This design was run with modified .lib files in place of the original ASAP7 PDK's. Gate delays, capacitances and power were changed (see the excerpt below), so these are not the results of the original ASAP7. The PDK's .lef, .gds and wire RC files are unchanged.

==> src/rtl/tdm_demux_8ch.sv <==
`default_nettype none
// ============================================================================
// Module   : tdm_demux_8ch
// Brief    : Receive end of an NCH-slot TDM link. Steers serial bits into
//            channel slots and presents each complete frame as a parallel word.
// Revision : 1.0 - initial release
// ============================================================================
module tdm_demux_8ch #(
    parameter int NCH   = 8,
    parameter int SEL_W = 3
) (
    input  logic             clk,
    input  logic             rst,
    input  logic             din,
    input  logic             din_vld,
    input  logic             frame_sync,
    output logic [NCH-1:0]   dout,
    output logic             dout_vld,
    output logic [SEL_W-1:0] slot,
    output logic             locked,
    output logic             sync_err
);

    localparam logic [0:0]       c_hunt = 1'b0;
    localparam logic [0:0]       c_run  = 1'b1;
    localparam logic [SEL_W-1:0] c_zero = '0;
    localparam logic [SEL_W-1:0] c_one  = SEL_W'(1);
    localparam logic [SEL_W-1:0] c_last = SEL_W'(NCH - 1);

    logic [0:0]       r_state;
    logic [0:0]       w_state_nxt;
    logic [SEL_W-1:0] r_slot;
    // The last channel never lands here; it goes straight into dout.
    logic [NCH-2:0]   r_shadow;
    logic [NCH-1:0]   r_dout;
    logic             r_dout_vld;
    logic             r_sync_err;

    logic             w_load_ch0;
    logic             w_store;
    logic             w_done;
    logic             w_err;

    always_ff @(posedge clk) begin
        if (rst) begin
            r_state <= c_hunt;
        end else begin
            r_state <= w_state_nxt;
        end
    end

    always_comb begin
        w_state_nxt = r_state;
        case (r_state)
            c_hunt:  if (din_vld && frame_sync) w_state_nxt = c_run;
            c_run:   w_state_nxt = c_run;
            default: w_state_nxt = c_hunt;
        endcase
    end

    always_comb begin
        w_load_ch0 = 1'b0;
        w_store    = 1'b0;
        w_done     = 1'b0;
        w_err      = 1'b0;
        if (din_vld) begin
            case (r_state)
                c_hunt: w_load_ch0 = frame_sync;
                c_run: begin
                    // A sync away from slot 0 restarts the frame at this bit.
                    if (frame_sync && (r_slot != c_zero)) begin
                        w_err      = 1'b1;
                        w_load_ch0 = 1'b1;
                    end else if (r_slot == c_last) begin
                        w_done = 1'b1;
                    end else begin
                        w_store = 1'b1;
                    end
                end
                default: ;
            endcase
        end
    end

    always_ff @(posedge clk) begin
        if (rst) begin
            r_slot     <= c_zero;
            r_shadow   <= '0;
            r_dout     <= '0;
            r_dout_vld <= 1'b0;
            r_sync_err <= 1'b0;
        end else begin
            r_dout_vld <= w_done;
            r_sync_err <= w_err;
            if (w_load_ch0) begin
                r_shadow[0] <= din;
                r_slot      <= c_one;
            end else if (w_store) begin
                r_shadow[r_slot] <= din;
                r_slot           <= r_slot + c_one;
            end else if (w_done) begin
                r_dout <= {din, r_shadow};
                r_slot <= c_zero;
            end
        end
    end

    assign dout     = r_dout;
    assign dout_vld = r_dout_vld;
    assign slot     = r_slot;
    assign locked   = (r_state == c_run);
    assign sync_err = r_sync_err;

endmodule
`default_nettype wire
==> config.mk <==
export PLATFORM = asap7
export DESIGN_NAME = tdm_demux_8ch
export DESIGN_NICKNAME = d
export VERILOG_FILES = /design/src/rtl/tdm_demux_8ch.sv
export SDC_FILE = /design/constraint.sdc
export NUM_CORES = 1
export LEC_CHECK = 0
export BC_NLDM_LIB_FILES = /design/modified/asap7sc7p5t_AO_RVT_FF_nldm_211120.lib /design/modified/asap7sc7p5t_INVBUF_RVT_FF_nldm_220122.lib /design/modified/asap7sc7p5t_OA_RVT_FF_nldm_211120.lib /design/modified/asap7sc7p5t_SIMPLE_RVT_FF_nldm_211120.lib /design/modified/asap7sc7p5t_SEQ_RVT_FF_nldm_220123.lib
export BUFFER_PORTS_ARGS = -buffer_cell BUFx2_ASAP7_75t_R
export CORE_MARGIN = 1.2
export CORE_UTILIZATION = 55
export CORNER = BC
export CTS_CLUSTER_DIAMETER = 5
export DETAILED_ROUTE_END_ITERATION = 10
export GPL_TIMING_DRIVEN = 0
export HOLD_SLACK_MARGIN = 5.0
export PLACE_DENSITY = 0.79
export SLEW_MARGIN = 20
export SYNTH_ARGS = -nofsm -noshare
export SYNTH_HDL_FRONTEND = slang
export SYNTH_SLANG_ARGS = --single-unit
==> constraint.sdc <==
# times in ps, capacitances in fF
create_clock -name clk -period 180 [get_ports clk]
set_input_delay 18 -clock clk [delete_from_list [all_inputs] [get_ports clk]]
set_output_delay 18 -clock clk [all_outputs]
set_load 2 [all_outputs]
==> asap7_excerpts/config.mk <==
# From asap7/config.mk (excerpt)
# The design's config.mk overrides what is set with ?=.
export DONT_USE_CELLS          = *x1p*_ASAP7* *xp*_ASAP7*
export DONT_USE_CELLS          += SDF* ICG*
export IO_PLACER_H             ?= M4
export IO_PLACER_V             ?= M5
export PLACE_DENSITY ?= 0.60
export MIN_ROUTING_LAYER       ?= M2
export MIN_CLK_ROUTING_LAYER   ?= M4
export MAX_ROUTING_LAYER       ?= M7
==> asap7_excerpts/tech.lef <==
# From asap7/lef/asap7_tech_1x_201209.lef (excerpt)
LAYER M1
  TYPE ROUTING ;
  DIRECTION VERTICAL ;
  PITCH 0.036 ;
  WIDTH 0.018 ;
END M1
LAYER M2
  TYPE ROUTING ;
  DIRECTION HORIZONTAL ;
  WIDTH 0.018 ;
  PITCH 0.045 0.036 ;
END M2
LAYER M3
  TYPE ROUTING ;
  DIRECTION VERTICAL ;
  PITCH 0.036 ;
  WIDTH 0.018 ;
END M3
LAYER M4
  TYPE ROUTING ;
  DIRECTION HORIZONTAL ;
  PITCH 0.048 ;
  WIDTH 0.024 ;
END M4
LAYER M5
  TYPE ROUTING ;
  DIRECTION VERTICAL ;
  PITCH 0.048 ;
  WIDTH 0.024 ;
END M5
LAYER M6
  TYPE ROUTING ;
  DIRECTION HORIZONTAL ;
  PITCH 0.064 ;
  WIDTH 0.032 ;
END M6
LAYER M7
  TYPE ROUTING ;
  DIRECTION VERTICAL ;
  PITCH 0.064 ;
  WIDTH 0.032 ;
  TYPE ROUTING ;
  DIRECTION VERTICAL ;
END M7
# From asap7/lef/asap7sc7p5t_28_R_1x_220121a.lef (excerpt)
SITE asap7sc7p5t
  CLASS CORE ;
  SIZE 0.054 BY 0.270 ;
END asap7sc7p5t
==> asap7_excerpts/setRC.tcl <==
# From asap7/setRC.tcl (excerpt)
# kohm/um and fF/um, for estimates until the routed wires are extracted.
set_layer_rc -layer M2 -resistance 4.62311E-02 -capacitance 1.84542E-01
set_layer_rc -layer M3 -resistance 3.63251E-02 -capacitance 1.53955E-01
set_layer_rc -layer M4 -resistance 2.03083E-02 -capacitance 1.89434E-01
set_layer_rc -layer M5 -resistance 1.93005E-02 -capacitance 1.71593E-01
set_layer_rc -layer M6 -resistance 1.18619E-02 -capacitance 1.76146E-01
set_layer_rc -layer M7 -resistance 1.25311E-02 -capacitance 1.47030E-01
set_wire_rc -signal -resistance 3.23151E-02 -capacitance 1.73323E-01
set_wire_rc -clock -resistance 5.13971E-02 -capacitance 1.44549E-01
==> asap7_excerpts/modified/cells.lib <==
/* Modified .lib (not the original ASAP7 values) */
/* An excerpt, not the whole library; the values are the modified ones that the flow read. It holds,
   for a selection of cell families, the type with the most total area after synthesis (run 1). It
   also covers part of the worst setup path after layout (run 1). Delay tables are given for some
   arcs of that path, cut to the rows and columns near its slews and loads. Further tables are
   examples, with their first few index points only. All files have the units and conditions of the
   first. Other cells, attributes and tables are omitted. */
/* /design/modified/asap7sc7p5t_AO_RVT_FF_nldm_211120.lib (modified) */
library (asap7sc7p5t_AO_RVT_FF_nldm_211120) {
  delay_model : table_lookup;
  capacitive_load_unit (1,ff);
  leakage_power_unit : "1pW";
  time_unit : "1ps";
  voltage_unit : "1V";
  input_threshold_pct_fall : 50;
  input_threshold_pct_rise : 50;
  nom_voltage : 0.77;
  output_threshold_pct_fall : 50;
  output_threshold_pct_rise : 50;
  slew_lower_threshold_pct_fall : 10;
  slew_lower_threshold_pct_rise : 10;
  slew_upper_threshold_pct_fall : 90;
  slew_upper_threshold_pct_rise : 90;
  lu_table_template (delay_template_7x7_x1) {
    variable_1 : input_net_transition;
    variable_2 : total_output_net_capacitance;
  }
  cell (AOI21x1_ASAP7_75t_R) {
    area : 0.11664;
    leakage_power () {
      value : 70.2896;
    }
    pin (Y) {
      direction : output;
      function : "(!A1 * !B) + (!A2 * !B)";
      max_capacitance : 23.04;
      timing () {
        related_pin : "A1";
        timing_sense : negative_unate;
        timing_type : combinational;
        cell_rise (delay_template_7x7_x1) {
          index_1 ("5, 10, 20");
          index_2 ("0.36, 0.72");
          values ( \
            "3.70025, 4.34271", \
            "4.28318, 4.9974", \
            "5.08072, 5.90311" \
          );
        }
      }
    }
    pin (A1) {
      direction : input;
      capacitance : 1.71091;
    }
    pin (A2) {
      direction : input;
      capacitance : 1.50388;
    }
    pin (B) {
      direction : input;
      capacitance : 1.71344;
    }
  }
}
/* /design/modified/asap7sc7p5t_INVBUF_RVT_FF_nldm_220122.lib (modified) */
library (asap7sc7p5t_INVBUF_RVT_FF_nldm_211120) {
  lu_table_template (delay_template_7x7_x1) {
    variable_1 : input_net_transition;
    variable_2 : total_output_net_capacitance;
  }
  power_lut_template (power_template_7x7_x1) {
    variable_1 : input_transition_time;
    variable_2 : total_output_net_capacitance;
  }
  cell (BUFx2_ASAP7_75t_R) {
    area : 0.0729;
    pin (Y) {
      direction : output;
      function : "A";
      max_capacitance : 92.16;
      timing () {
        related_pin : "A";
        timing_sense : positive_unate;
        timing_type : combinational;
        cell_rise (delay_template_7x7_x1) {
          index_1 ("20, 40");
          index_2 ("1.44, 2.88");
          values ( \
            "17.4499, 19.7882", \
            "21.2341, 23.6477" \
          );
        }
      }
    }
    pin (A) {
      direction : input;
      capacitance : 0.582812;
    }
  }
  cell (BUFx6f_ASAP7_75t_R) {
    area : 0.1458;
    leakage_power () {
      value : 234.837;
    }
    pin (Y) {
      direction : output;
      function : "A";
      max_capacitance : 184.32;
      timing () {
        related_pin : "A";
        timing_sense : positive_unate;
        timing_type : combinational;
        cell_fall (delay_template_7x7_x1) {
          index_1 ("5, 10, 20, 40");
          index_2 ("5.76, 11.52");
          values ( \
            "13.5589, 16.3544", \
            "15.2838, 18.0999", \
            "18.4464, 21.2109", \
            "23.0418, 25.9345" \
          );
        }
      }
    }
    pin (A) {
      direction : input;
      capacitance : 1.34649;
    }
  }
  cell (INVx1_ASAP7_75t_R) {
    area : 0.04374;
    leakage_power () {
      value : 21.8529;
    }
    pin (Y) {
      direction : output;
      function : "!A";
      max_capacitance : 46.08;
      internal_power () {
        related_pin : "A";
        rise_power (power_template_7x7_x1) {
          index_1 ("5, 10, 20");
          index_2 ("0.72, 1.44");
          values ( \
            "0.296617, 0.305488", \
            "0.285591, 0.29093", \
            "0.289442, 0.291528" \
          );
        }
      }
    }
    pin (A) {
      direction : input;
      capacitance : 0.950365;
    }
  }
  cell (INVx2_ASAP7_75t_R) {
    area : 0.05832;
    pin (Y) {
      direction : output;
      function : "!A";
      max_capacitance : 92.16;
      timing () {
        related_pin : "A";
        timing_sense : negative_unate;
        timing_type : combinational;
        cell_rise (delay_template_7x7_x1) {
          index_1 ("10, 20");
          index_2 ("5.76, 11.52");
          values ( \
            "10.4808, 16.9693", \
            "13.4631, 19.9486" \
          );
        }
      }
    }
    pin (A) {
      direction : input;
      capacitance : 1.83543;
    }
  }
}
/* /design/modified/asap7sc7p5t_OA_RVT_FF_nldm_211120.lib (modified) */
library (asap7sc7p5t_OA_RVT_FF_nldm_211120) {
  lu_table_template (delay_template_7x7_x1) {
    variable_1 : input_net_transition;
    variable_2 : total_output_net_capacitance;
  }
  power_lut_template (power_template_7x7_x1) {
    variable_1 : input_transition_time;
    variable_2 : total_output_net_capacitance;
  }
  cell (OA21x2_ASAP7_75t_R) {
    area : 0.10206;
    leakage_power () {
      value : 78.1394;
    }
    pin (Y) {
      direction : output;
      function : "(A1 * B) + (A2 * B)";
      max_capacitance : 92.16;
      timing () {
        related_pin : "A1";
        timing_sense : positive_unate;
        timing_type : combinational;
        cell_rise (delay_template_7x7_x1) {
          index_1 ("5, 10");
          index_2 ("1.44, 2.88");
          values ( \
            "10.4149, 12.1", \
            "11.388, 13.0735" \
          );
        }
      }
      internal_power () {
        related_pin : "B";
        when : "(!A1 * A2)";
        rise_power (power_template_7x7_x1) {
          index_1 ("5, 10");
          index_2 ("1.44, 2.88, 5.76");
          values ( \
            "0.278586, 0.291478, 0.305845", \
            "0.271016, 0.283053, 0.298183" \
          );
        }
      }
    }
    pin (A1) {
      direction : input;
      capacitance : 0.946086;
    }
    pin (A2) {
      direction : input;
      capacitance : 0.99219;
    }
    pin (B) {
      direction : input;
      capacitance : 0.973571;
    }
  }
}
/* /design/modified/asap7sc7p5t_SIMPLE_RVT_FF_nldm_211120.lib (modified) */
library (asap7sc7p5t_SIMPLE_RVT_FF_nldm_250407) {
  lu_table_template (delay_template_7x7) {
    variable_1 : input_net_transition;
    variable_2 : total_output_net_capacitance;
  }
  cell (AND5x2_ASAP7_75t_R) {
    area : 0.2916;
    cell_leakage_power : 66.4157;
    leakage_power () {
      value : 66.4157;
    }
    pin (Y) {
      direction : output;
      function : "(A * B * C * D * E)";
      max_capacitance : 368.64;
      timing () {
        related_pin : "A";
        timing_sense : positive_unate;
        timing_type : combinational;
        cell_rise (delay_template_7x7) {
          index_1 ("5, 10");
          index_2 ("5.76, 11.52, 23.04");
          values ( \
            "25.8508, 33.9244, 48.3129", \
            "26.9012, 34.9901, 49.3683" \
          );
        }
      }
    }
    pin (A) {
      direction : input;
      capacitance : 1.56475;
    }
    pin (B) {
      direction : input;
      capacitance : 1.49558;
    }
    pin (C) {
      direction : input;
      capacitance : 1.54136;
    }
    pin (D) {
      direction : input;
      capacitance : 1.49341;
    }
    pin (E) {
      direction : input;
      capacitance : 1.47653;
    }
  }
  cell (NAND2x1_ASAP7_75t_R) {
    area : 0.08748;
    cell_leakage_power : 52.5764;
    leakage_power () {
      value : 52.5764;
    }
    pin (Y) {
      direction : output;
      function : "(!A) + (!B)";
      max_capacitance : 46.08;
      timing () {
        related_pin : "A";
        timing_sense : negative_unate;
        timing_type : combinational;
        cell_rise (delay_template_7x7) {
          index_1 ("5, 10, 20");
          index_2 ("0.72, 1.44");
          values ( \
            "4.88561, 6.14704", \
            "5.91821, 7.18717", \
            "7.74541, 9.25527" \
          );
        }
      }
    }
    pin (A) {
      direction : input;
      capacitance : 1.2732;
    }
    pin (B) {
      direction : input;
      capacitance : 1.27505;
    }
  }
  cell (NOR2x1_ASAP7_75t_R) {
    area : 0.08748;
    cell_leakage_power : 25.6888;
    leakage_power () {
      value : 25.6888;
    }
    pin (Y) {
      direction : output;
      function : "(!A * !B)";
      max_capacitance : 46.08;
      timing () {
        related_pin : "A";
        timing_sense : negative_unate;
        timing_type : combinational;
        cell_rise (delay_template_7x7) {
          index_1 ("5, 10, 20");
          index_2 ("0.72, 1.44");
          values ( \
            "5.35426, 6.84497", \
            "6.316, 7.85429", \
            "7.55503, 9.38909" \
          );
        }
      }
    }
    pin (A) {
      direction : input;
      capacitance : 1.31822;
    }
    pin (B) {
      direction : input;
      capacitance : 1.33607;
    }
  }
  cell (OR5x1_ASAP7_75t_R) {
    area : 0.11664;
    cell_leakage_power : 46.5864;
    leakage_power () {
      value : 46.5864;
    }
    pin (Y) {
      direction : output;
      function : "(A) + (B) + (C) + (D) + (E)";
      max_capacitance : 46.08;
      timing () {
        related_pin : "A";
        timing_sense : positive_unate;
        timing_type : combinational;
        cell_rise (delay_template_7x7) {
          index_1 ("5, 10");
          index_2 ("0.72, 1.44");
          values ( \
            "8.00267, 9.43248", \
            "9.01674, 10.4463" \
          );
        }
      }
    }
    pin (A) {
      direction : input;
      capacitance : 0.777256;
    }
    pin (B) {
      direction : input;
      capacitance : 0.715795;
    }
    pin (C) {
      direction : input;
      capacitance : 0.713049;
    }
    pin (D) {
      direction : input;
      capacitance : 0.713606;
    }
    pin (E) {
      direction : input;
      capacitance : 0.769459;
    }
  }
  cell (XNOR2x1_ASAP7_75t_R) {
    area : 0.17496;
    cell_leakage_power : 94.3782;
    leakage_power () {
      value : 94.3782;
    }
    pin (Y) {
      direction : output;
      function : "(A * B) + (!A * !B)";
      max_capacitance : 46.08;
      timing () {
        related_pin : "A";
        timing_sense : non_unate;
        timing_type : combinational;
        cell_rise (delay_template_7x7) {
          index_1 ("5, 10, 20");
          index_2 ("0.72, 1.44, 2.88");
          values ( \
            "7.48753, 9.48822, 13.3328", \
            "9.07137, 11.0344, 14.8758", \
            "11.5722, 14.0057, 18.1104" \
          );
        }
      }
    }
    pin (A) {
      direction : input;
      capacitance : 2.32008;
    }
    pin (B) {
      direction : input;
      capacitance : 2.34495;
    }
  }
}
/* /design/modified/asap7sc7p5t_SEQ_RVT_FF_nldm_220123.lib (modified) */
library (asap7sc7p5t_SEQ_RVT_FF_nldm_220123) {
  lu_table_template (delay_template_7x7) {
    variable_1 : input_net_transition;
    variable_2 : total_output_net_capacitance;
  }
  power_lut_template (passive_power_template_7x1) {
    variable_1 : input_transition_time;
  }
  cell (DFFHQNx1_ASAP7_75t_R) {
    area : 0.2916;
    leakage_power () {
      value : 91.9258;
    }
    pin (QN) {
      direction : output;
      function : "IQN";
      max_capacitance : 46.08;
      timing () {
        related_pin : "CLK";
        timing_sense : non_unate;
        timing_type : rising_edge;
        cell_fall (delay_template_7x7) {
          index_1 ("10, 20, 40");
          index_2 ("1.44, 2.88");
          values ( \
            "29.1073, 33.6141", \
            "31.2258, 35.7278", \
            "34.2844, 38.7853" \
          );
        }
      }
    }
    pin (CLK) {
      direction : input;
      capacitance : 0.694273;
      internal_power () {
        when : "(!D * !QN)";
        fall_power (passive_power_template_7x1) {
          index_1 ("5, 10, 20");
          values ( \
            "1.36498, 1.35397, 1.34416" \
          );
        }
      }
    }
    pin (D) {
      direction : input;
      capacitance : 0.826395;
    }
    ff (IQN,IQNN) {
      clocked_on : "CLK";
      next_state : "!D";
    }
  }
}
Results with the modified .lib:
Yosys cells after proc, flatten, opt, wreduce, memory -nomap -nowiden:

Index checks and enable logic that the tools add are counted.

* input bits: 5
* output and inout port bits: 14
* register bits: 21
* word-level logic and storage cells: 48

* bitwise operators: 4
* $lt $le $gt $ge: 2
* add/subtract/negate cells: 1
* eq/ne operators: 1
* reduce and logical (&&, ||, !) cells: 11
* multiplexer cells: 21

Operators with widths (number)
* $mux 1: 15
* $bwmux 7: 1
* $mux 3: 2
* $reduce_bool 3->1: 2
* $lt 3x4->1 const B: 1
* $not 1->1: 4
* $pmux 1 s2: 2
* $reduce_bool 2->1: 2
* $add 3x1->3 const B: 1
* $demux 1 s3: 1
* $eq 3x3->1 const B: 1
* $ge 3x1->1 const B: 1
* $logic_and 1x1->1: 3
* $reduce_and 3->1: 1
* $reduce_or 3->1: 1
* $reduce_and 2->1: 1
* $reduce_or 2->1: 1

Longest topological paths before layout:

Gate-level depths: netlist (run 1).

* depth after elaboration: 8
* gate-level depth with buffers: 6
* depth with buffers taken out: 4

Least setup slack after synthesis (run 1):

No wires, ideal clock.

* kind: register -> register
* start point: reg r_slot[2], in the netlist slot[2]
* end point: reg r_dout_vld, in the netlist dout_vld
* path buffers: 1
* data required time: 168.3 ps
* data arrival time: 112.1 ps
* clock period less this slack: 123.8 ps
* stages on the path, launching flop included: 5
* slack: 56.2 ps
* library setup time: 11.7 ps
* path through: DFFHQNx1 -> BUFx4f -> NOR2x1 -> AND5x2 -> AND2x2

* cells in the longest elaborated chain, start to end: 5
* elaborated cells on any way between the ends: 7
* classes of those cells: eq/ne: 1; mux: 4; reduce/logical: 2

RTL lines
* from (decl): RTL line 32 `logic [SEL_W-1:0] r_slot;`
* from (signal assigned): RTL line 87 `r_slot <= c_zero;`
* from (signal assigned): RTL line 97 `r_slot <= c_one;`
* from (signal assigned): RTL line 100 `r_slot <= r_slot + c_one;`
* $eq 3x3->1 or $reduce_bool 3->1 (tied branches): RTL line 74, 71
* $mux 1 or $logic_and 1x1->1 (tied branches): RTL line 74, 71
* $mux 1 (*): RTL line 71 `if (frame_sync && (r_slot != c_zero)) begin`
* $mux 1 (*): RTL line 67 `case (r_state)`
* $mux 1 (*): RTL line 66 `if (din_vld) begin`
* to (signal assigned): RTL line 93 `r_dout_vld <= w_done;`
* to (decl): RTL line 36 `logic r_dout_vld;`

Mark *: on every way between the ends. The rest lies on a longest branch, timed or not.
A chain may end at the register's enable or synchronous reset.

Worst setup path in the final report (run 1):

* start point: reg r_slot[1], in the netlist slot[1]
* end point: out slot[1]

RTL lines
* to (decl): RTL line 19 `output logic [SEL_W-1:0] slot,`

No word-level cell between the ends.

Cells and area after synthesis (run 1), for the excerpt's cell types:

Cells by type
* DFFHQNx1: number 21, total area 6.124 µm²
* OA21x2: number 10, total area 1.021 µm²
* INVx1: number 18, total area 0.787 µm²
* AOI21x1: number 5, total area 0.583 µm²
* BUFx6f: number 4, total area 0.583 µm²
* OR5x1: number 4, total area 0.467 µm²
* NAND2x1: number 4, total area 0.350 µm²
* AND5x2: number 1, total area 0.292 µm²
* INVx2: number 4, total area 0.233 µm²
* XNOR2x1: number 1, total area 0.175 µm²
* NOR2x1: number 1, total area 0.087 µm²
* BUFx2: number 1, total area 0.073 µm²
* other types (15): number 40, total area 4.053 µm²
* total: number 114, total area 14.828 µm²

Cell delays on the worst setup path of the routed design (run 1):

Loads are pin plus wire capacitance. Wire resistance can move a delay away from a plain table lookup.

* kind: register -> output
* launch clock arrival: 38.0 ps

Arc by arc
* DFFHQNx1: pins CLK -> QN, edge in and out rise -> fall, wire delay to the input 0.0 ps, input slew 33.2 ps, load 1.46 fF, cell delay 33.3 ps
* BUFx6f: pins A -> Y, edge in and out fall -> fall, wire delay to the input 0.1 ps, input slew 13.7 ps, load 11.25 fF, cell delay 18.5 ps
* INVx2: pins A -> Y, edge in and out fall -> rise, wire delay to the input 0.7 ps, input slew 14.4 ps, load 8.79 fF, cell delay 14.8 ps
* BUFx2: pins A -> Y, edge in and out rise -> rise, wire delay to the input 0.4 ps, input slew 25.4 ps, load 2.15 fF, cell delay 19.6 ps

* data arrival time: 125.5 ps
* data required time: 162.0 ps
* slack: 36.5 ps

Results with the modified .lib:
==> results of run 1 <==
==> state kept, by name, indices dropped and copies added, names as in the netlist <==
name / flops
r_shadow: 7
sync_err: 1
locked: 1
slot: 3
dout_vld: 1
dout: 8
==> power breakdown <==
part | switching (mW) | leakage (nW) | total (mW) | internal (mW)
sequential | 0.000861 | 2.11 | 0.333 | 0.332
combinational | 0.0284 | 5.68 | 0.0589 | 0.0305
clock | 0.0688 | 0.139 | 0.118 | 0.0491
==> per-stage QoR <==
| step | hold slack (ps) | instances | setup slack (ps) |
|---|---|---|---|
| after detailed placement | 28.37 | 165 | 50.33 |
| after global routing | 8.844 | 172 | 32.74 |
| after global placement | 28.25 | 165 | 50.31 |
| after floorplan | 27.69 | 114 | 56.17 |
| final | 10.05 | 172 | 36.45 |
| after CTS | 9.939 | 172 | 36.28 |
==> synthesized netlist by cell type <==
| cell | number | area, um^2 |
|---|---|---|
| DFFHQNx1 | 21 | 6.124 |
| OR3x1 | 2 | 0.1750 |
| OA21x2 | 10 | 1.021 |
| BUFx3 | 3 | 0.2624 |
| AND5x1 | 2 | 0.2333 |
| INVx4 | 1 | 0.08748 |
| OAI21x1 | 2 | 0.2333 |
| AND3x1 | 3 | 0.2624 |
| AND4x2 | 1 | 0.1166 |
| OR2x2 | 1 | 0.08748 |
| OA211x2 | 7 | 0.8165 |
| AND5x2 | 1 | 0.2916 |
| INVx2 | 4 | 0.2333 |
| BUFx6f | 4 | 0.5832 |
| AND2x4 | 1 | 0.1458 |
| AND4x1 | 2 | 0.2041 |
| INVx1 | 18 | 0.7873 |
| AO21x1 | 6 | 0.5249 |
| OR4x1 | 4 | 0.4082 |
| AND2x2 | 3 | 0.2624 |
| BUFx4f | 2 | 0.2333 |
| BUFx2 | 1 | 0.07290 |
| NAND2x1 | 4 | 0.3499 |
| NOR2x1 | 1 | 0.08748 |
| XNOR2x1 | 1 | 0.1750 |
| OR5x1 | 4 | 0.4666 |
| AOI21x1 | 5 | 0.5832 |
==> layout by cell type (no fill, tap or decap), drive strengths merged <==
master / n
AND4: 3
AOI21: 5
AND5: 3
DFFHQN: 21
AO21: 6
BUF: 31
INV: 24
NOR2: 1
OAI21: 2
OR5: 4
OA21: 10
XNOR2: 1
OR3: 2
AND2: 4
NAND2: 4
OR2: 1
OA211: 7
AND3: 3
OR4: 4
==> worst max-delay path, stage by stage, from the launching register on <==
cell and delay (ps):
DFFHQNx1 33, BUFx6f 19, INVx2 15, BUFx2 20
==> layout make-up <==
type                            instances  area, um^2  area share (%)
Buffer                                 10       1.152           6.594
Clock buffer                            3      0.2187           1.252
Clock inverter                          1     0.05832          0.3339
Inverter                               23       1.108           6.344
Multi-Input combinational cell         60       6.444           36.89
Sequential cell                        21       6.124           35.06
Tap cell                               36       1.050           6.010
Timing Repair Buffer                   18       1.312           7.513
==> worst max-delay path by stage <==
stage,slack (ps),to,cells past startpoint
detailed placement,50,dout_vld,4
floorplan,56,dout_vld,4
global route,33,slot[1],3
finish,36,slot[1],3
CTS,36,slot[1],3
global placement,50,dout_vld,4
==> routing by layer <==
layer | GRT usage (%) | part of all wire (%)
M7 | 0 | 0
M2 | 11.90 | 43
M6 | 0 | 0
M5 | 2.626 | 3.5
M4 | 1.637 | 6.9
M3 | 10.06 | 46
==> cell families (layout without fill, tap and decap cells) <==
family / after synthesis / in the layout
xor+xnor: 1 / 1
flops: 21 / 21
buf+inv: 33 / 55
simple gates: 29 / 29
compound gates: 30 / 30
==> repair_timing <==
item,CTS,global route
hold endpoints to repair,9,0
hold buffers,3,0
setup buffers,0,0
endpoints found under the setup margin,0,0
==> impl_metrics.csv, run 1 <==
group,metric,value,unit
logic_synthesis,ys_seq_area_share,41.30,%
clock_network,cts_tree,"done",
global_route,grt_pass1_vias,962,
logic_synthesis,syn_avg_cell_area,0.1301,um^2
worst_setup_path,start_kind,"register",
detailed_routing,wl_per_cell,1.343,um
power,power_leakage,7.927,nW
power,p_total,509.4,uW
timing,fin_crit_sh,79.75,%
detailed_routing,postRouteAntennaNets,0,
logic_synthesis,synth_xor_area_share,1.180,%
global_route,grt_pass1_wl,406,um
timing,tns,0,ps
placement,hpwl,179.4,um
floorplan,dieArea,57.64,um^2
detailed_routing,dr_wl_m4,16,um
logic_synthesis,synthAdderAreaFrac,0,%
worst_hold_path,min_from,"rst",
clock_network,numCtsBuffers,3,
global_route,overflow,0,
clock_network,cts.sinks,21,
worst_setup_path,worstPathMaxFanout,9,
timing,rsz0062_at_grt,"no",
timing,max_freq,6966,MHz
logic_synthesis,synth_compound_area_share,21.44,%
logic_synthesis,synth_nets,119,
detailed_routing,post-route-drc-count,0,
power,p_per_area,29170,mW/mm^2
power,peakVddDrop,14720,uV
detailed_routing,num_vias,970,
cells_and_area,final_cell_area,17.47,um^2
clock_network,cts_htree_levels,1,
worst_hold_path,whs_path_depth,4,
logic_synthesis,syn_inst,114,
detailed_routing,drt-total-wl,231,um
worst_setup_path,r2r_slack,48,ps
floorplan,row_count,18,
timing,setup_viol,0,
cells_and_area,drive_above_1_share,44.85,%
placement,portBuffers,15,
placement,gp_congestion,0.4671,
cells_and_area,syn2layout_area_growth,17.80,%
clock_network,cts_root_buf,"BUFx2",
logic_synthesis,synth_comb_area_leader,"compound AO/OA/AOI/OAI gates",
run_status,outcome,"finished, final reports clean",
detailed_routing,via_per_inst,5.640,
cells_and_area,nets,142,
timing,hold_viol_final,0,
run,maxCapViolCount,0,
worst_setup_path,critPathLaunch,"slot[1]",
floorplan,die_w,7.592,um
floorplan,start_util,59.47,%
detailed_routing,first_iter_violations,18,
worst_setup_path,r2r_cells,4,
worst_setup_path,critPathArrivalTime,126,ps
cells_and_area,fillers,150,
timing,period_minus_slack,143.5,ps
clock_network,cts_resized,0,
floorplan,io_pins,19,
detailed_routing,routed-wl-m3,107,um
worst_setup_path,required,162,ps
logic_synthesis,synth_seq_cells,21,
worst_hold_path,worst_hold_path_type,"in2reg",
clock_network,path_clk_slew,33,ps
clock_network,cts.path.max_buffers,2,
global_route,grt_usage,5.343,%
logic_synthesis,synth.distinct_cells,27,
floorplan,fp.coreArea,24.93,um^2
floorplan,chipHeight,7.592,um
worst_setup_path,reg2reg_to,"dout_vld",
cells_and_area,utilization,70.06,%
logic_synthesis,ys_warn_count,1,
cells_and_area,diodes,0,
detailed_routing,m2_length,99,um
worst_setup_path,reg2reg_from,"slot[2]",
timing,max-slew-margin-rel,89.05,%
timing,worstMarginPinSlew,35.05,ps
detailed_routing,drtPass1Iterations,4,
global_route,grt_max_degree,13,
timing,finalClockSkew,2.973,ps
placement,dpl_cell_area,16.97,um^2
worst_setup_path,end_kind,"output port",
worst_hold_path,min_to,"dout[4]",
logic_synthesis,syn_area,14.83,um^2
logic_synthesis,synthSimpleGateAreaFrac,20.85,%
clock_network,clk_latency,38,ps
worst_setup_path,worst-setup-path-type,"reg2out",
timing,drv_slew,0,
Note: power is estimated with default switching activity, not from simulation.
==> run 2: changes to the inputs <==
Settings changed: ABC_AREA set to 1, PLACE_DENSITY 0.79 to 0.78.
Clock period 180 ps to 145 ps, I/O delays scaled along.
Results with the modified .lib:
==> impl_metrics.csv, run 2 <==
group,metric,value,unit
clock_network,cts.sinks,21,
clock_network,clk_latency,38,ps
detailed_routing,m2_length,110,um
logic_synthesis,yosysTopAreaCell,"DFFHQNx1",
clock_network,cts.path.max_buffers,2,
logic_synthesis,syn_avg_cell_area,0.1287,um^2
worst_setup_path,cp_slowest_stage_delay,42,ps
floorplan,chipHeight,8,um
cells_and_area,layout_commonest_cell,"BUFx2",
cells_and_area,drive_above_1_share,32.70,%
worst_hold_path,worst_hold_path_type,"in2reg",
detailed_routing,wl_per_cell,1.327,um
run,maxCapViolCount,0,
logic_synthesis,ys_seq_area_share,35.50,%
worst_setup_path,required,131,ps
worst_setup_path,path_buf_inv,3,
floorplan,die_w,8,um
detailed_routing,routed-wl-m3,127,um
timing,max-slew-margin-rel,80.42,%
logic_synthesis,ys_warn_count,1,
floorplan,fp.coreArea,29.74,um^2
cells_and_area,diodes,0,
global_route,grt_usage,5.465,%
global_route,overflow,0,
worst_setup_path,crit_path_cell_trace,"INVx3, BUFx12f, BUFx2",
logic_synthesis,synth.distinct_cells,22,
detailed_routing,drt-total-wl,264,um
power,peakVddDrop,14940,uV
worst_setup_path,slowest_stage,"DFFHQNx2",
worst_setup_path,worstPathMaxFanout,10,
clock_network,numCtsBuffers,3,
timing,setup_viol,0,
placement,portBuffers,15,
clock_network,path_clk_slew,32,ps
cells_and_area,final_cell_mix,"BUFx2, DFFHQNx1, AOI21x1, NAND2x1, INVx1",
floorplan,io_pins,19,
logic_synthesis,synth.most_common_cell,"DFFHQNx1",
timing,whs,7.298,ps
run_status,outcome,"finished, final reports clean",
detailed_routing,post-route-drc-count,0,
timing,worstMarginPinSlew,62.67,ps
cells_and_area,syn2layout_area_growth,17.67,%
detailed_routing,dr_wl_m4,14,um
timing,hold_viol_final,0,
floorplan,row_count,20,
logic_synthesis,synth_nets,139,
clock_network,cts_htree_levels,1,
worst_setup_path,worst-setup-path-type,"reg2out",
logic_synthesis,synth.top_cells.by_count,"DFFHQNx1, AOI21x1, INVx1, NAND2x1",
detailed_routing,drtPass1Iterations,2,
power,power_leakage,9.301,nW
global_route,grt_pass1_vias,1060,
worst_setup_path,path_delay_family,"buffers and inverters",
timing,finalClockSkew,3.399,ps
timing,fin_crit_sh,96.96,%
detailed_routing,postRouteAntennaNets,0,
power,p_per_area,32320,mW/mm^2
logic_synthesis,synth_ff_type,"DFFHQNx1",
floorplan,dieArea,64.00,um^2
detailed_routing,num_vias,1096,
floorplan,start_util,57.99,%
logic_synthesis,syn_area,17.25,um^2
worst_setup_path,end_kind,"output port",
logic_synthesis,synth_seq_cells,21,
placement,dp.cells,189,
clock_network,cts_tree,"done",
global_route,grt_max_degree,12,
placement,gp_congestion,0.4889,
timing,drv_slew,0,
logic_synthesis,synth_area_leaders,"DFFHQNx1, AOI21x1, NAND2x1, NAND3x1, INVx1",
timing,max_freq,7113,MHz
clock_network,cts_root_buf,"BUFx2",
timing,period_minus_slack,140.6,ps
cells_and_area,largest_reg_flops,8,
logic_synthesis,synth_top_area_share,35.50,%
logic_synthesis,ys_async_sr_fraction,0,%
worst_setup_path,start_kind,"register",
global_route,grt_pass1_wl,464,um
placement,hpwl,205.3,um
cells_and_area,nets,165,
detailed_routing,via_per_inst,5.508,
detailed_routing,first_iter_violations,26,
worst_setup_path,critPathArrivalTime,126,ps
logic_synthesis,syn_inst,134,
cells_and_area,fin_cells,199,
## run 2: cell count changes after synthesis, moves of 4 or more
cell / delta
OR5x1: -4
OR4x1: -4
AOI21x1: +14
NOR2x1: +5
NAND2x1: +13
OR3x1: +6
OA21x2: -6
OA211x2: -7
NAND2x2: +4
NAND3x1: +6
## run 2: what timing repair did
| action | in CTS | in global routing |
|---|---|---|
| setup buffers | 0 | 1 |
| hold buffers | 5 | 0 |
| gates resized for setup | 1 | 1 |
| hold endpoints to repair | 16 | 0 |
| endpoints found under the setup margin | 1 | 1 |
## run 2: cells by family after synthesis
| logic type | Yosys count | synth area share, % |
|---|---|---|
| AOI/OAI and AO/OA | 37 | 25.02 |
| and+or+nand+nor | 47 | 28.40 |
| DFF | 21 | 35.50 |
| buffers and inverters | 29 | 11.07 |
## run 2: worst paths after layout
check | startpoint | end | cells after the start | slack [ps]
worst max-delay path | slot[2] | slot[2] | 3 | 4
worst min-delay path | frame_sync | sync_err | 3 | 7
worst max register to register | slot[2] | dout[6] | 6 | 10
worst min register to register | r_shadow[5] | dout[5] | 2 | 34
## run 2: worst reg2reg max path: stages, from the launching register on
cell and delay (ps):
DFFHQNx2 41, INVx3 10, BUFx12f 17, OAI21x1 19
NAND2x2 15, OR3x1 19, AOI21x1 6
## run 2: area by class of cell
cell class	instances	area, um^2
Inverter	22	1.064
Tap cell	40	1.166
Buffer	7	0.8602
Timing Repair Buffer	21	1.545
Sequential cell	21	6.138
Multi-Input combinational cell	84	9.215
Clock buffer	4	0.3062
Fill cell	148	9.448
## run 2: power breakdown
| part | leakage, nW | internal (mW) | switching [mW] |
|---|---|---|---|
| clock | 0.176 | 0.0816 | 0.0821 |
| sequential | 2.13 | 0.412 | 0.00174 |
| combinational | 6.99 | 0.0328 | 0.0456 |
| total | 9.30 | 0.527 | 0.129 |
## run 2: stage by stage
step	power, mW	area (um^2)	worst slack (ps)	util (%)	setup TNS (ps)
detailed placement	0.5030	19.51	10.73	65.59	0
global route	0.6680	20.30	-1.043	68.24	-1.043
floorplan	0.4942	17.25	17.17	-	0
finish	0.6560	20.30	4.408	68.24	0
CTS	0.6590	20.19	3.030	67.89	0
global placement	0.5024	19.51	11.09	65.59	0
## run 2: layer usage
| metal | up-vias | track usage [%] | share of wire (%) |
|---|---|---|---|
| M7 | - | 0 | 0 |
| M6 | 0 | 0 | 0 |
| M5 | 0 | 2.603 | 4.5 |
| M4 | 15 | 1.798 | 5.3 |
| M3 | 40 | 10.29 | 48 |
| M2 | 562 | 12.08 | 42 |
| M1 | 479 | - | - |
==> run 3: changes to the inputs <==
Clock period 145 ps to 180 ps, I/O delays scaled along.
Results with the modified .lib:
==> impl_metrics.csv, run 3 (synthesis results as in run 2) <==
group,metric,value,unit
detailed_routing,via_per_inst,5.508,
cells_and_area,fillers,146,
clock_network,cts_setup_buffers,0,
clock_network,numCtsBuffers,3,
timing,tns,0,ps
timing,max_freq,6693,MHz
cells_and_area,layout_commonest_cell,"BUFx2",
floorplan,chipHeight,8,um
detailed_routing,drtPass1Iterations,2,
floorplan,io_pins,19,
global_route,grt_pass1_wl,460,um
clock_network,cts_tree,"done",
worst_setup_path,reg2reg_to,"dout[6]",
timing,rsz0062_at_grt,"no",
power,p_total,527.9,uW
worst_setup_path,critPathArrivalTime,131,ps
timing,finalClockSkew,3.579,ps
global_route,grt_usage,5.433,%
clock_network,cts.sinks,21,
power,p_sw_share,19.80,%
worst_setup_path,worstSetupEndpoint,"slot[0]",
run,maxCapViolCount,0,
timing,fin_crit_sh,83.00,%
cells_and_area,multi_input_area,9.215,um^2
worst_hold_path,worst_hold_path_type,"in2reg",
timing,setup_viol,0,
power,pwr-share-comb,11.8,%
cells_and_area,syn2layout_area_growth,16.57,%
cells_and_area,drive_above_1_share,30.57,%
timing,hold_viol_final,0,
worst_setup_path,required,162,ps
worst_setup_path,r2r_cells,6,
power,peakVddDrop,12020,uV
worst_setup_path,end_kind,"output port",
power,power_leakage,9.084,nW
detailed_routing,first_iter_violations,17,
placement,hpwl,205.3,um
power,seqPwrFrac,63.2,%
detailed_routing,drt-total-wl,263,um
cells_and_area,final_cell_mix,"BUFx2, DFFHQNx1, AOI21x1, INVx1, NAND2x1",
worst_setup_path,critPathLaunch,"slot[0]",
worst_hold_path,whs_path_depth,3,
timing,period_minus_slack,149.4,ps
cells_and_area,fin_cells,197,
power,p_per_area,26260,mW/mm^2
global_route,grt_max_degree,12,
detailed_routing,m2_length,108,um
placement,dp.cells,189,
cells_and_area,largest_reg_flops,8,
timing,worstMarginPinSlew,62.75,ps
power,clock_power_share,25.1,%
floorplan,die_w,8,um
detailed_routing,wl_per_cell,1.335,um
worst_setup_path,reg2reg_from,"slot[2]",
cells_and_area,seqCellArea,6.124,um^2
placement,gp_congestion,0.4889,
clock_network,cts_hold_buf,3,
worst_setup_path,r2r_slack,42,ps
placement,portBuffers,15,
timing,drv_slew,0,
floorplan,dieArea,64.00,um^2
worst_setup_path,worstPathMaxFanout,7,
clock_network,cts_resized,0,
global_route,overflow,0,
timing,max-slew-margin-rel,80.39,%
clock_network,path_clk_slew,33,ps
detailed_routing,routed-wl-m3,127,um
cells_and_area,final_cell_area,20.11,um^2
power,internal_power,423.4,uW
power,net-switching-power,104.5,uW
floorplan,fp.coreArea,29.74,um^2
floorplan,row_count,20,
detailed_routing,post-route-drc-count,0,
clock_network,cts.path.max_buffers,2,
cells_and_area,nets,163,
worst_setup_path,start_kind,"register",
detailed_routing,postRouteAntennaNets,0,
cells_and_area,diodes,0,
clock_network,cts_root_buf,"BUFx2",
placement,dpl_cell_area,19.51,um^2
detailed_routing,num_vias,1085,
clock_network,clk_latency,39,ps
clock_network,cts_htree_levels,1,
detailed_routing,dr_wl_m4,16,um
global_route,grt_pass1_vias,1057,
worst_setup_path,worst-setup-path-type,"reg2out",
run_status,outcome,"finished, final reports clean",
floorplan,start_util,57.99,%
==> run 3: changes by cell type in the layout (fill, tap and decap cells not counted) <==
cell	before	now
BUFx3	3	2
DFFHQNx2	1	0
INVx1	16	17
INVx2	5	4
BUFx2	26	25
DFFHQNx1	20	21
==> run 3: stage by stage <==
step / util, % / hold slack, ps / worst slack [ps]
floorplan: - / 32.17 / 52.17
global placement: 65.59 / 33.94 / 46.09
detailed placement: 65.59 / 34.16 / 45.73
CTS: 67.35 / 5.166 / 31.26
global route: 67.60 / 6.004 / 24.73
finish: 67.60 / 6.578 / 30.60
==> run 3: cell type report <==
type	count	share of cell area, %
inverters	22	5.221
clock buffers	4	1.523
flip-flops and latches	21	30.46
repair buffers	19	6.889
plain buffers	7	4.278
well taps	40	5.801
multi-input cells	84	45.83
==> run 3: worst min path at each step <==
stage / startpoint / slack [ps] / to
after global routing: din / 6 / r_shadow[4]
after global placement: r_shadow[2] / 34 / r_shadow[2]
after detailed placement: r_shadow[2] / 34 / r_shadow[2]
final: din / 7 / r_shadow[2]
after floorplan: rst / 32 / dout[0]
after CTS: din_vld / 5 / slot[1]
==> run 3: worst max-delay path, stage by stage, from the launching register on <==
cell and delay, ps:
DFFHQNx1 33, BUFx6f 19, INVx1 18, BUFx2 21
==> run 3: metal layers <==
metal / vias to the layer above / global-route usage [%] / part of all wire (%)
M5: 0 / 2.603 / 4.2
M2: 554 / 11.86 / 41
M7: - / 0 / 0
M3: 41 / 10.20 / 48
M1: 475 / - / -
M4: 15 / 1.984 / 6.1
M6: 0 / 0 / 0
==> run 3: power by group through the flow <==
stage | sequential, mW | clock (mW) | combinational [mW]
after floorplan | 0.346 | 0 | 0.0518
after global placement | 0.346 | 0 | 0.0584
after detailed placement | 0.346 | 0 | 0.0588
after CTS | 0.333 | 0.134 | 0.0615
after global routing | 0.334 | 0.139 | 0.0643
final | 0.333 | 0.132 | 0.0621
